<file path="config.mk">
export PLATFORM = asap7
export DESIGN_NAME = seven_segment_decoder
export DESIGN_NICKNAME = d
export VERILOG_FILES = /design/src/rtl/seven_segment_decoder.sv
export SDC_FILE = /design/constraint.sdc
export NUM_CORES = 1
export LEC_CHECK = 0
export BUFFER_PORTS_ARGS = -buffer_cell BUFx2_ASAP7_75t_R
export CELL_PAD_IN_SITES_DETAIL_PLACEMENT = 0
export CELL_PAD_IN_SITES_GLOBAL_PLACEMENT = 1
export CORE_MARGIN = 1.2
export CORE_UTILIZATION = 38
export CORNER = BC
export CTS_CLUSTER_DIAMETER = 5
export DETAILED_ROUTE_END_ITERATION = 10
export GPL_TIMING_DRIVEN = 0
export PLACE_DENSITY_LB_ADDON = 0.1
export SYNTH_ARGS = -nofsm -noshare
export SYNTH_HDL_FRONTEND = slang
export SYNTH_SLANG_ARGS = --single-unit
</file>
<file path="constraint.sdc">
# times in ps, capacitances in fF
create_clock -name clk -period 145 [get_ports clk]
set_clock_uncertainty 5 [all_clocks]
set_input_delay 7.25 -clock clk [delete_from_list [all_inputs] [get_ports clk]]
set_output_delay 7.25 -clock clk [all_outputs]
set_load 5 [all_outputs]
</file>
<file path="src/rtl/seven_segment_decoder.sv">
// Registered BCD-to-seven-segment decoder for one common-cathode digit.
// Supports lamp test, blanking and ripple-blanking (leading-zero suppression).
// Illegal codes 10-15 are flagged on err and shown as a dark digit.
// Every output is a direct flop output, so the segment lines never glitch.
module seven_segment_decoder (
    input  logic clk,
    input  logic rst,
    input  logic w,
    input  logic x,
    input  logic y,
    input  logic z,
    input  logic lt,
    input  logic bl,
    input  logic rbi,
    output logic a,
    output logic b,
    output logic c,
    output logic d,
    output logic e,
    output logic f,
    output logic g,
    output logic rbo,
    output logic err
);

    // Segment vectors are ordered {a, b, c, d, e, f, g}.
    localparam logic [6:0] SegOff = 7'b000_0000;
    localparam logic [6:0] SegAll = 7'b111_1111;

    logic [3:0] w_code;
    logic       w_illegal;
    logic       w_zero;
    logic [6:0] w_decode;
    logic [6:0] w_seg_next;
    logic       w_rbo_next;

    logic [6:0] r_seg;
    logic       r_rbo;
    logic       r_err;

    assign w_code = {w, x, y, z};

    // Classify the incoming code: illegal (10-15) and zero.
    always_comb begin
        w_illegal = (w_code > 4'd9);
        w_zero    = (w_code == 4'd0);
    end

    // Raw BCD decode; illegal codes show nothing.
    always_comb begin
        w_decode = SegOff;
        case (w_code)
            4'd0:    w_decode = 7'b111_1110;
            4'd1:    w_decode = 7'b011_0000;
            4'd2:    w_decode = 7'b110_1101;
            4'd3:    w_decode = 7'b111_1001;
            4'd4:    w_decode = 7'b011_0011;
            4'd5:    w_decode = 7'b101_1011;
            4'd6:    w_decode = 7'b101_1111;
            4'd7:    w_decode = 7'b111_0000;
            4'd8:    w_decode = 7'b111_1111;
            4'd9:    w_decode = 7'b111_1011;
            default: w_decode = SegOff;
        endcase
    end

    // Override priority: lamp test, then blank, then ripple blank, then decode.
    always_comb begin
        w_seg_next = w_decode;
        w_rbo_next = 1'b0;
        if (lt) begin
            w_seg_next = SegAll;
        end else if (bl) begin
            w_seg_next = SegOff;
        end else if (rbi && w_zero) begin
            // Suppressed zero: tell the next less-significant digit to blank its zero too.
            w_seg_next = SegOff;
            w_rbo_next = 1'b1;
        end
    end

    // Output registers; reset clears the display immediately.
    always_ff @(posedge clk or posedge rst) begin
        if (rst) begin
            r_seg <= SegOff;
            r_rbo <= 1'b0;
            r_err <= 1'b0;
        end else begin
            r_seg <= w_seg_next;
            r_rbo <= w_rbo_next;
            r_err <= w_illegal;
        end
    end

    assign {a, b, c, d, e, f, g} = r_seg;
    assign rbo = r_rbo;
    assign err = r_err;

endmodule

</file>
* After elaboration in Yosys (flattened, before gate mapping) *
Memory sizes are Yosys's and may differ from the RTL's.
Cells that the tools add are included.

word-level totals
  flip-flop bits (word level) = 9
  bits in read-only memories = 112
  input bits = 9
  logic and storage cells = 13
  memories = 1

operators by class
  $lt $le $gt $ge = 1
  muxes and demuxes = 6
  reductions and logical operators = 2

memories
  name             words  bits a word  read ports  clocked after memory_dff  wr ports  line  source
  (no name shown)  16     7            1           0                         0         52    case (w_code)

operator list
  operator            number
  $mux 7              3
  $gt 4x4->1 const B  1
  $logic_not 4->1     1
  $mux 1              3
  $logic_and 1x1->1   1

* Depth between registers and ports, before layout *
Gate-level depths: netlist of the first run.

  depth after elaboration = 5
  depth in mapped cells = 5
  gate-level depth less buffers = 4

* Least setup slack after synthesis of the first run *
No wires, ideal clock.

  path type = input-to-reg
  start = input y
  end = register r_rbo (netlist: rbo)
  library setup time = 14.7 ps
  arrival time = 91.4 ps
  required time = 125.3 ps
  path slack = 33.9 ps
  cell stages on the path = 5
  path buffers = 1
  cells stage by stage = BUFx6f -> OR2x2 -> OR3x1 -> OR4x1 -> INVx1

on the way
  longest elaborated chain between the ends = 5

ends and longest elaborated chain
  what                    line  source
  start: declaration      10    input logic y,
  $logic_not 4->1         46    w_zero = (w_code == 4'd0);
  $logic_and 1x1->1       75    end else if (rbi && w_zero) begin
  $mux 1                  75
  $mux 1                  73    end else if (bl) begin
  $mux 1                  71    if (lt) begin
  net w_rbo_next          35    logic w_rbo_next;
  end signal: assignment  90    r_rbo <= w_rbo_next;
  end: declaration        38    logic r_rbo;

The timed path passes the listed nets, and every way through them passes these cells.

* Worst setup path after layout of the first run *
  start = input x
  end = register r_rbo (netlist: rbo)

on the way
  longest elaborated chain between the ends = 5

ends and longest elaborated chain
  what                line  source
  start: declaration  9     input logic x,
  $logic_not 4->1     46
  $logic_and 1x1->1   75
  $mux 1              75
  $mux 1              73
  $mux 1              71
  net w_rbo_next      35

The timed path passes the listed nets, and every way through them passes these cells.

==> flow_summary.toml, run 1 <==
[drt]
wl_um = 122
antenna_left = 0
avgRoutedWirePerCell_um = 0.946
drtPass1Iterations = 2
wl_m2_um = 35
remaining_drc_errors = 0
via_per_inst = 4.40
highest_layer = "M5"
m4WireLength_um = 12
routed-wl-m3_um = 60
drtIter0Drc = 7
vias = 568

[timing]
max_slew.worst_pin.slew_ps = 49.6
relSlewSlack_pct = 84.5
hold_violations = 0
post-route-period-util_pct = 78.4
setup_tns_ps = 0
setup_viol = 0
period_minus_slack_ps = 114
maxSlewViolCount = 0
whs_ps = 3.43
rsz0062_at_grt = "false"
fmax_mhz = 8800

[place]
dp_hpwl_um = 98.3
portBuffers = 13
gp_congestion = 0.451
dp_cells = 115

[worst_setup_path]
crit_family = "simple AND/OR/NAND/NOR gates"
critPathKind = "in -> reg"
startpoint_type = "primary input"
critPathRequiredTime_ps = 154
crit_top_cell = "BUFx2"
critPathBufInv = 4
end_kind = "register"
crit_fanout = 9
cp.arrival_ps = 122
path_cells = "BUFx2 > BUFx6f > OR2x2 > OR3x1 > OR4x1 > BUFx2 > INVx1"
worst_path_max_delay_cell = "OR4x1"
max_stage_delay_ps = 27

[cells_and_area]
n_antenna_cell = 0
post_layout_nonfiller_instances = 129
drive_gt1_share_pct = 42.3
area_growth_pct = 42.0
nets = 107
fillers = 122

[yosys]
synth_compound_area_share_pct = 20.0
synth_top_area_share_pct = 44.1
yosys.area.top_type = "DFFASRHQNx1"
synthAdderAreaFrac_pct = 1.69
synth_comb_area_leader = "compound AO/OA/AOI/OAI gates"
ys_ff_latch = 9
synth-xor-area-share_pct = 2.07
yosysMostFrequentCell = "INVx1"
netlist_instances = 62
yosys.area_share.simple_pct = 14.9
ys_warn_count = 1
synthFlopType = "DFFASRHQNx1"
synth_area_per_cell_um2 = 0.125
async_flop_share_pct = 100
synth_common_cells = "17 x INVx1, 9 x DFFASRHQNx1, 8 x AO21x1"
netlist_area_um2 = 7.74
yosys.cell_types.count = 18
synth_seq_area_share_pct = 44.1
synth_area_leaders = "DFFASRHQNx1 44%, INVx1 9.6%, AO21x1 9.0%"

[pwr]
vdd.ir_drop.worst_uv = 4960
power_frac_comb_pct = 32.2
pwr-share-seq_pct = 37.9
power.leakage_nw = 5.20
internal_power_mw = 0.151
pwr_density_cell_nw_per_um2 = 19900
switching_power_mw = 0.0684
p_sw_share_pct = 31.2
total_power_mw = 0.219
clockPowerShare_pct = 29.9

[hold_path]
hold_path_end = "rbo"
hp-start = "z"
hp-class = "in -> reg"
worstHoldPathCells = 4

[clock_network]
cts_buffer_depth = 2
cts.htree.levels = 1
cts_repair_resize_count = 0
cts_inserted_buffers = 3
clk_pin_slew_ps = 12
cts_tree = "done"
clkSinkCount = 9
cts-root-buf = "BUFx2"

[global_route]
grt_max_degree = 10
track_usage_pct = 3.63
grt_overflow = 0
grt_pass1_wl_um = 222
grt_pass1_vias = 547

[flow_run]
maxCapViolations = 0

[die]
num_io_pins = 18
die_height_um = 6.91
rows = 16
initial_core_util_pct = 40.5
dieWidth_um = 6.91
die_area_um2 = 47.8
core_um2 = 19.1

[status]
status = "completed"
## metrics by stage
stage	util, %	area [um^2]	setup WS (ps)
detailed placement	52.1	9.97	29.7
finish	57.5	11.0	31.4
global route	57.5	11.0	30.1
CTS	57.5	11.0	32.8
global placement	52.1	9.97	29.9
floorplan	-	8.09	33.9
## worst max-delay path by stage
stage	end	cells past startpoint	slack, ps	from
detailed placement	rbo	5	30	x
global route	rbo	7	30	x
global placement	rbo	5	30	y
finish	rbo	7	31	x
CTS	rbo	7	33	x
floorplan	rbo	5	34	y
## registers in the layout, summed over array words and instances (netlist names)
name,flops
r_seg,7
rbo,1
err,1
## power groups by stage
stage | clock network, mW | registers, mW | logic (mW)
floorplan | 0 | 0.0845 | 0.0512
global placement | 0 | 0.0845 | 0.0645
detailed placement | 0 | 0.0845 | 0.0646
CTS | 0.0666 | 0.0830 | 0.0706
global route | 0.0699 | 0.0833 | 0.0743
finish | 0.0656 | 0.0830 | 0.0705
## tightest hold or removal path, stage by stage
cell	delay [ps]
BUFx4f	13
OR4x1	12
BUFx2	12
INVx1	4
## kinds of logic (layout without fill, tap and decap cells)
logic type | Yosys count | after routing
buf+inv | 21 | 48
simple gates | 13 | 13
other cells | 1 | 9
flops | 9 | 9
xor+xnor | 1 | 1
fa+ha+maj | 1 | 1
compound gates | 16 | 16
## cells in the final DEF (no fill, tap or decap), drive strengths merged
cell type and count:
DFFASRHQN 9, AO32 1, INV 17, NAND2 5, OA21 2, OR2 1, OR3 4, BUF 31
AND3 1, OR4 1, OA211 1, AO21 12, XNOR2 1, MAJ 1, NOR2 1, TIEHI 9
## layer usage
layer / track usage [%] / vias up
M1: - / 251
M2: 6.06 / 273
M3: 6.91 / 33
M4: 0.943 / 11
M5: 4.13 / 0
M6: 0 / 0
M7: 0 / -
## area by class of cell
| cell class | count | area, um^2 | share of cell area [%] |
|---|---|---|---|
| flip-flops and latches | 9 | 3.41 | 31.0 |
| multi-input cells | 31 | 2.99 | 27.2 |
| repair buffers | 23 | 1.68 | 15.3 |
| well taps | 32 | 0.933 | 8.49 |
| inverters | 17 | 0.744 | 6.76 |
| plain buffers | 4 | 0.554 | 5.04 |
| tie cells | 9 | 0.394 | 3.58 |
| clock buffers | 4 | 0.292 | 2.65 |
## repair_timing
action	CTS	global route
hold endpoints to repair	18	0
setup buffers	0	0
hold buffers	10	0
Power figures use the tool's default switching activity.
==> run 2: changes to the inputs <==
Settings changed: ABC_AREA set to 1, CORE_UTILIZATION 38 to 35.
Clock period 145 ps to 100 ps, I/O delays scaled along.
==> flow_summary.toml, run 2 <==
[place]
dp_cells = 120
dpl_worst_slack_ps = -10.4
dp_hpwl_um = 103
portBuffers = 16
gp_congestion = 0.468

[global_route]
grtUsagem2_pct = 5.31
use_m4_pct = 1.07
grt_util_m3_pct = 6.31
grt_pass1_vias = 523
grt_max_degree = 10
grt_pass1_wl_um = 205
busiest_layer = "M3"
track_usage_pct = 3.16
grt_overflow = 0

[drt]
drtIter0Drc = 0
via_per_inst = 4.08
remaining_drc_errors = 0
avgRoutedWirePerCell_um = 0.827
antenna_left = 0
drtPass1Iterations = 1
wl_um = 110
vias = 543

[flow_run]
maxCapViolations = 0

[yosys]
netlist_instances = 62
ys_ff_latch = 9
yosys.area.top_type = "DFFASRHQNx1"
ys_warn_count = 1
synth_area_per_cell_um2 = 0.128
synth_seq_area_share_pct = 43.1
yosysMostFrequentCell = "INVx1"
yosys.cell_types.count = 17
synth_area_leaders = "DFFASRHQNx1 43%, OAI21x1 15%, INVx1 8.8%"
async_flop_share_pct = 100
synth_top_area_share_pct = 43.1
synthFlopType = "DFFASRHQNx1"
synth_common_cells = "16 x INVx1, 10 x OAI21x1, 9 x DFFASRHQNx1"
netlist_area_um2 = 7.92

[pwr]
pwr_density_cell_nw_per_um2 = 28000
power.leakage_nw = 5.19
vdd.ir_drop.worst_uv = 7540

[worst_setup_path]
critPathRequiredTime_ps = 90
startpoint_type = "register"
cp.arrival_ps = 90
critPathKind = "reg -> out"
crit_fanout = 1
end_kind = "output port"

[cells_and_area]
multi_input_area_um2 = 3.44
nets = 109
final_cell_mix = "20 x BUFx2, 16 x INVx1, 10 x OAI21x1"
post_layout_nonfiller_instances = 133
final-seq-area_um2 = 3.41
area_growth_pct = 45.3
final_common_cell = "BUFx2"
fin_util_pct = 53.3
fillers = 149
n_antenna_cell = 0
regMostFlops = "r_seg"
drive_gt1_share_pct = 38.4
largest_reg_flops = 7

[hold_path]
hold_path_end = "r_seg[4]"
hp-start = "lt"
worstHoldPathCells = 3
hp-class = "in -> reg"

[timing]
max_slew.worst_pin.slew_ps = 66.9
setup_viol = 8
hold_violations = 0
maxSlewViolCount = 0
setup_tns_ps = -1.97
period_minus_slack_ps = 100
rsz0062_at_grt = "true"
fmax_mhz = 9950
worst_slack_ps = -0.463
post-route-period-util_pct = 100
relSlewSlack_pct = 79.1

[die]
initial_core_util_pct = 36.7
rows = 17
die_area_um2 = 51.2
dieWidth_um = 7.16
core_um2 = 21.6
num_io_pins = 18
die_height_um = 7.16

[clock_network]
cts_inserted_buffers = 3
cts.htree.levels = 1
cts_buffer_depth = 2
clk_pin_slew_ps = 12
clkSinkCount = 9
cts_tree = "done"
cts-root-buf = "BUFx2"

[status]
violations = "setup timing"
status = "finished, violations left"
==> run 2: timing repair <==
item                                    CTS  global route
endpoints found under the setup margin    9             9
hold buffers                              9             0
cloned                                    0             0
hold endpoints to repair                 17             0
resized for setup                         9             0
setup buffers                             0             0
==> run 2: through the flow <==
| stage | hold slack [ps] | instance area (um^2) | total power, mW |
|---|---|---|---|
| after floorplan | -2.86 | 8.27 | 0.194 |
| after CTS | 1.05 | 11.5 | 0.325 |
| after detailed placement | 10.8 | 10.4 | 0.219 |
| final | 0.704 | 11.5 | 0.322 |
| after global routing | 2.10 | 11.5 | 0.336 |
| after global placement | 10.5 | 10.4 | 0.219 |
==> run 2: worst max-delay path, cell delays in order (launching register included) <==
cell and delay [ps]:
DFFASRHQNx1 39, INVx1 7, BUFx3 16
==> run 2: area by class of cell <==
class | count | share of cell area (%)
plain buffers | 1 | 1.27
clock buffers | 4 | 2.53
inverters | 19 | 7.60
multi-input cells | 32 | 29.9
flip-flops and latches | 9 | 29.7
well taps | 34 | 8.62
tie cells | 9 | 3.42
repair buffers | 25 | 17.0
==> run 2: power breakdown <==
group          switching (mW)  leakage [nW]  internal [mW]
Sequential            0.00241          1.07          0.118
Combinational          0.0638          3.95         0.0422
Clock                  0.0427         0.174         0.0528
Total                   0.109          5.19          0.213
==> run 2: how the worst max path moves through the flow <==
| stage | startpoint | to | slack, ps | cells after the start |
|---|---|---|---|---|
| after global routing | err | err | -5 | 2 |
| after CTS | r_seg[0] | g | -1 | 2 |
| final | r_seg[4] | c | -0.5 | 2 |
| after global placement | x | r_seg[1] | -10 | 6 |
| after floorplan | y | r_seg[1] | 7 | 6 |
| after detailed placement | w | r_seg[3] | -10 | 6 |
==> run 2: kinds of logic (layout without fill, tap and decap cells) <==
kind of cell,count (synthesis),in the layout,synth area share (%)
compound gates,15,15,21.2
other cells,1,9,0.552
xor+xnor,1,1,2.03
simple gates,16,16,20.3
buf+inv,20,49,12.9
flops,9,9,43.1
==> run 2: layer usage <==
layer	wire length, um	up-vias
M6	0	0
M1	-	247
M4	8	10
M7	0	-
M2	36	265
M5	10	0
M3	54	21
==> run 3: changes to the inputs <==
Settings changed: CORE_UTILIZATION 35 to 41.
Clock period 100 ps to 130 ps, I/O delays scaled along.
==> flow_summary.toml, run 3 (synthesis results as in run 2) <==
[clock_network]
cts_tree = "done"
cts.htree.levels = 1
clkSinkCount = 9
clk_pin_slew_ps = 12
cts_repair_resize_count = 0
cts_buffer_depth = 2
cts-root-buf = "BUFx2"
cts_inserted_buffers = 3

[drt]
m4WireLength_um = 16
drtIter0Drc = 0
wl_m2_um = 27
via_per_inst = 4.12
routed-wl-m3_um = 51
drtPass1Iterations = 1
highest_layer = "M5"
vias = 532
remaining_drc_errors = 0
antenna_left = 0
wl_um = 105
avgRoutedWirePerCell_um = 0.814

[pwr]
vdd.ir_drop.worst_uv = 5470
power.leakage_nw = 4.96
total_power_mw = 0.245
pwr_density_cell_nw_per_um2 = 21700

[place]
gp_congestion = 0.475
portBuffers = 16
dp_hpwl_um = 97.4
dpl_worst_slack_ps = 18.4

[die]
rows = 15
die_height_um = 6.79
num_io_pins = 18
core_um2 = 17.5
die_area_um2 = 46.2
initial_core_util_pct = 45.3
dieWidth_um = 6.79

[timing]
post-route-period-util_pct = 80.5
hold_violations = 0
maxSlewViolCount = 0
fmax_mhz = 9550
period_minus_slack_ps = 105
setup_tns_ps = 0
max_slew.worst_pin.slew_ps = 67.2
rsz0062_at_grt = "false"
relSlewSlack_pct = 79.0
setup_viol = 0
worst_slack_ps = 25.3

[status]
status = "completed"

[cells_and_area]
largest_reg_flops = 7
final_cell_mix = "29 x BUFx2, 16 x INVx1, 10 x OAI21x1"
nets = 109
final_common_cell = "BUFx2"
area_growth_pct = 42.2
n_antenna_cell = 0
regMostFlops = "r_seg"
fillers = 113
drive_gt1_share_pct = 38.4

[worst_setup_path]
critPathKind = "reg -> out"
worst_path_max_delay_cell = "DFFASRHQNx1"
crit_fanout = 1
cp.arrival_ps = 93
startpoint_type = "register"
max_stage_delay_ps = 39
critPathRequiredTime_ps = 119
end_kind = "output port"
startpoint = "r_seg[6]"
path_cells = "INVx1 > BUFx2"

[hold_path]
hold_path_end = "r_seg[6]"
hp-start = "lt"
worstHoldPathCells = 3
hp-class = "in -> reg"

[global_route]
grt_pass1_vias = 517
grt_max_degree = 10
grt_pass1_wl_um = 193
grt_overflow = 0
track_usage_pct = 3.42

[flow_run]
maxCapViolations = 0
## run 3: cell types whose count changed in the layout (fill, tap and decap cells not counted)
cell,before,now
BUFx2,20,29
BUFx3,9,0
## run 3: worst max-delay path, delay by kind of cell, from the launching register on
family	cells	cell delay (ps)
buffers and inverters	2	26
flip-flops	1	39
## run 3: worst max path at each step
| stage | depth (start not counted) | slack, ps | to |
|---|---|---|---|
| global placement | 6 | 19 | r_seg[3] |
| floorplan | 6 | 35 | r_seg[1] |
| finish | 2 | 25 | a |
| global route | 2 | 21 | d |
| CTS | 2 | 25 | a |
| detailed placement | 6 | 18 | r_seg[5] |
## run 3: area by class of cell
cell class	instances	area [um^2]	share of cell area [%]
repair buffers	25	1.82	16.2
tie cells	9	0.394	3.50
flip-flops and latches	9	3.41	30.3
plain buffers	1	0.146	1.30
well taps	30	0.875	7.77
multi-input cells	32	3.44	30.6
clock buffers	4	0.292	2.59
inverters	19	0.875	7.77
## run 3: per-stage QoR
step | std cells | utilization [%] | cell area, um^2 | hold slack, ps
global placement | 116 | 58.9 | 10.3 | 11.4
finish | 129 | 64.3 | 11.3 | 2.50
CTS | 129 | 64.3 | 11.3 | 2.56
global route | 129 | 64.3 | 11.3 | 4.37
floorplan | 70 | - | 8.27 | -1.36
detailed placement | 116 | 58.9 | 10.3 | 11.6
## run 3: where the power goes
part           internal [mW]  switching, mW
combinational         0.0297         0.0487
clock                 0.0406         0.0332
sequential            0.0908        0.00186
total                  0.161         0.0837
## run 3: timing repair
action,4_1_cts,5_1_grt
hold endpoints to repair,15,0
hold buffers,9,0
setup buffers,0,0
## run 3: routing by layer
metal,GRT usage (%),vias to the layer above
M1,-,247
M2,5.29,248
M3,6.78,27
M4,1.52,10
M5,3.42,0
M6,0,0
M7,0,-
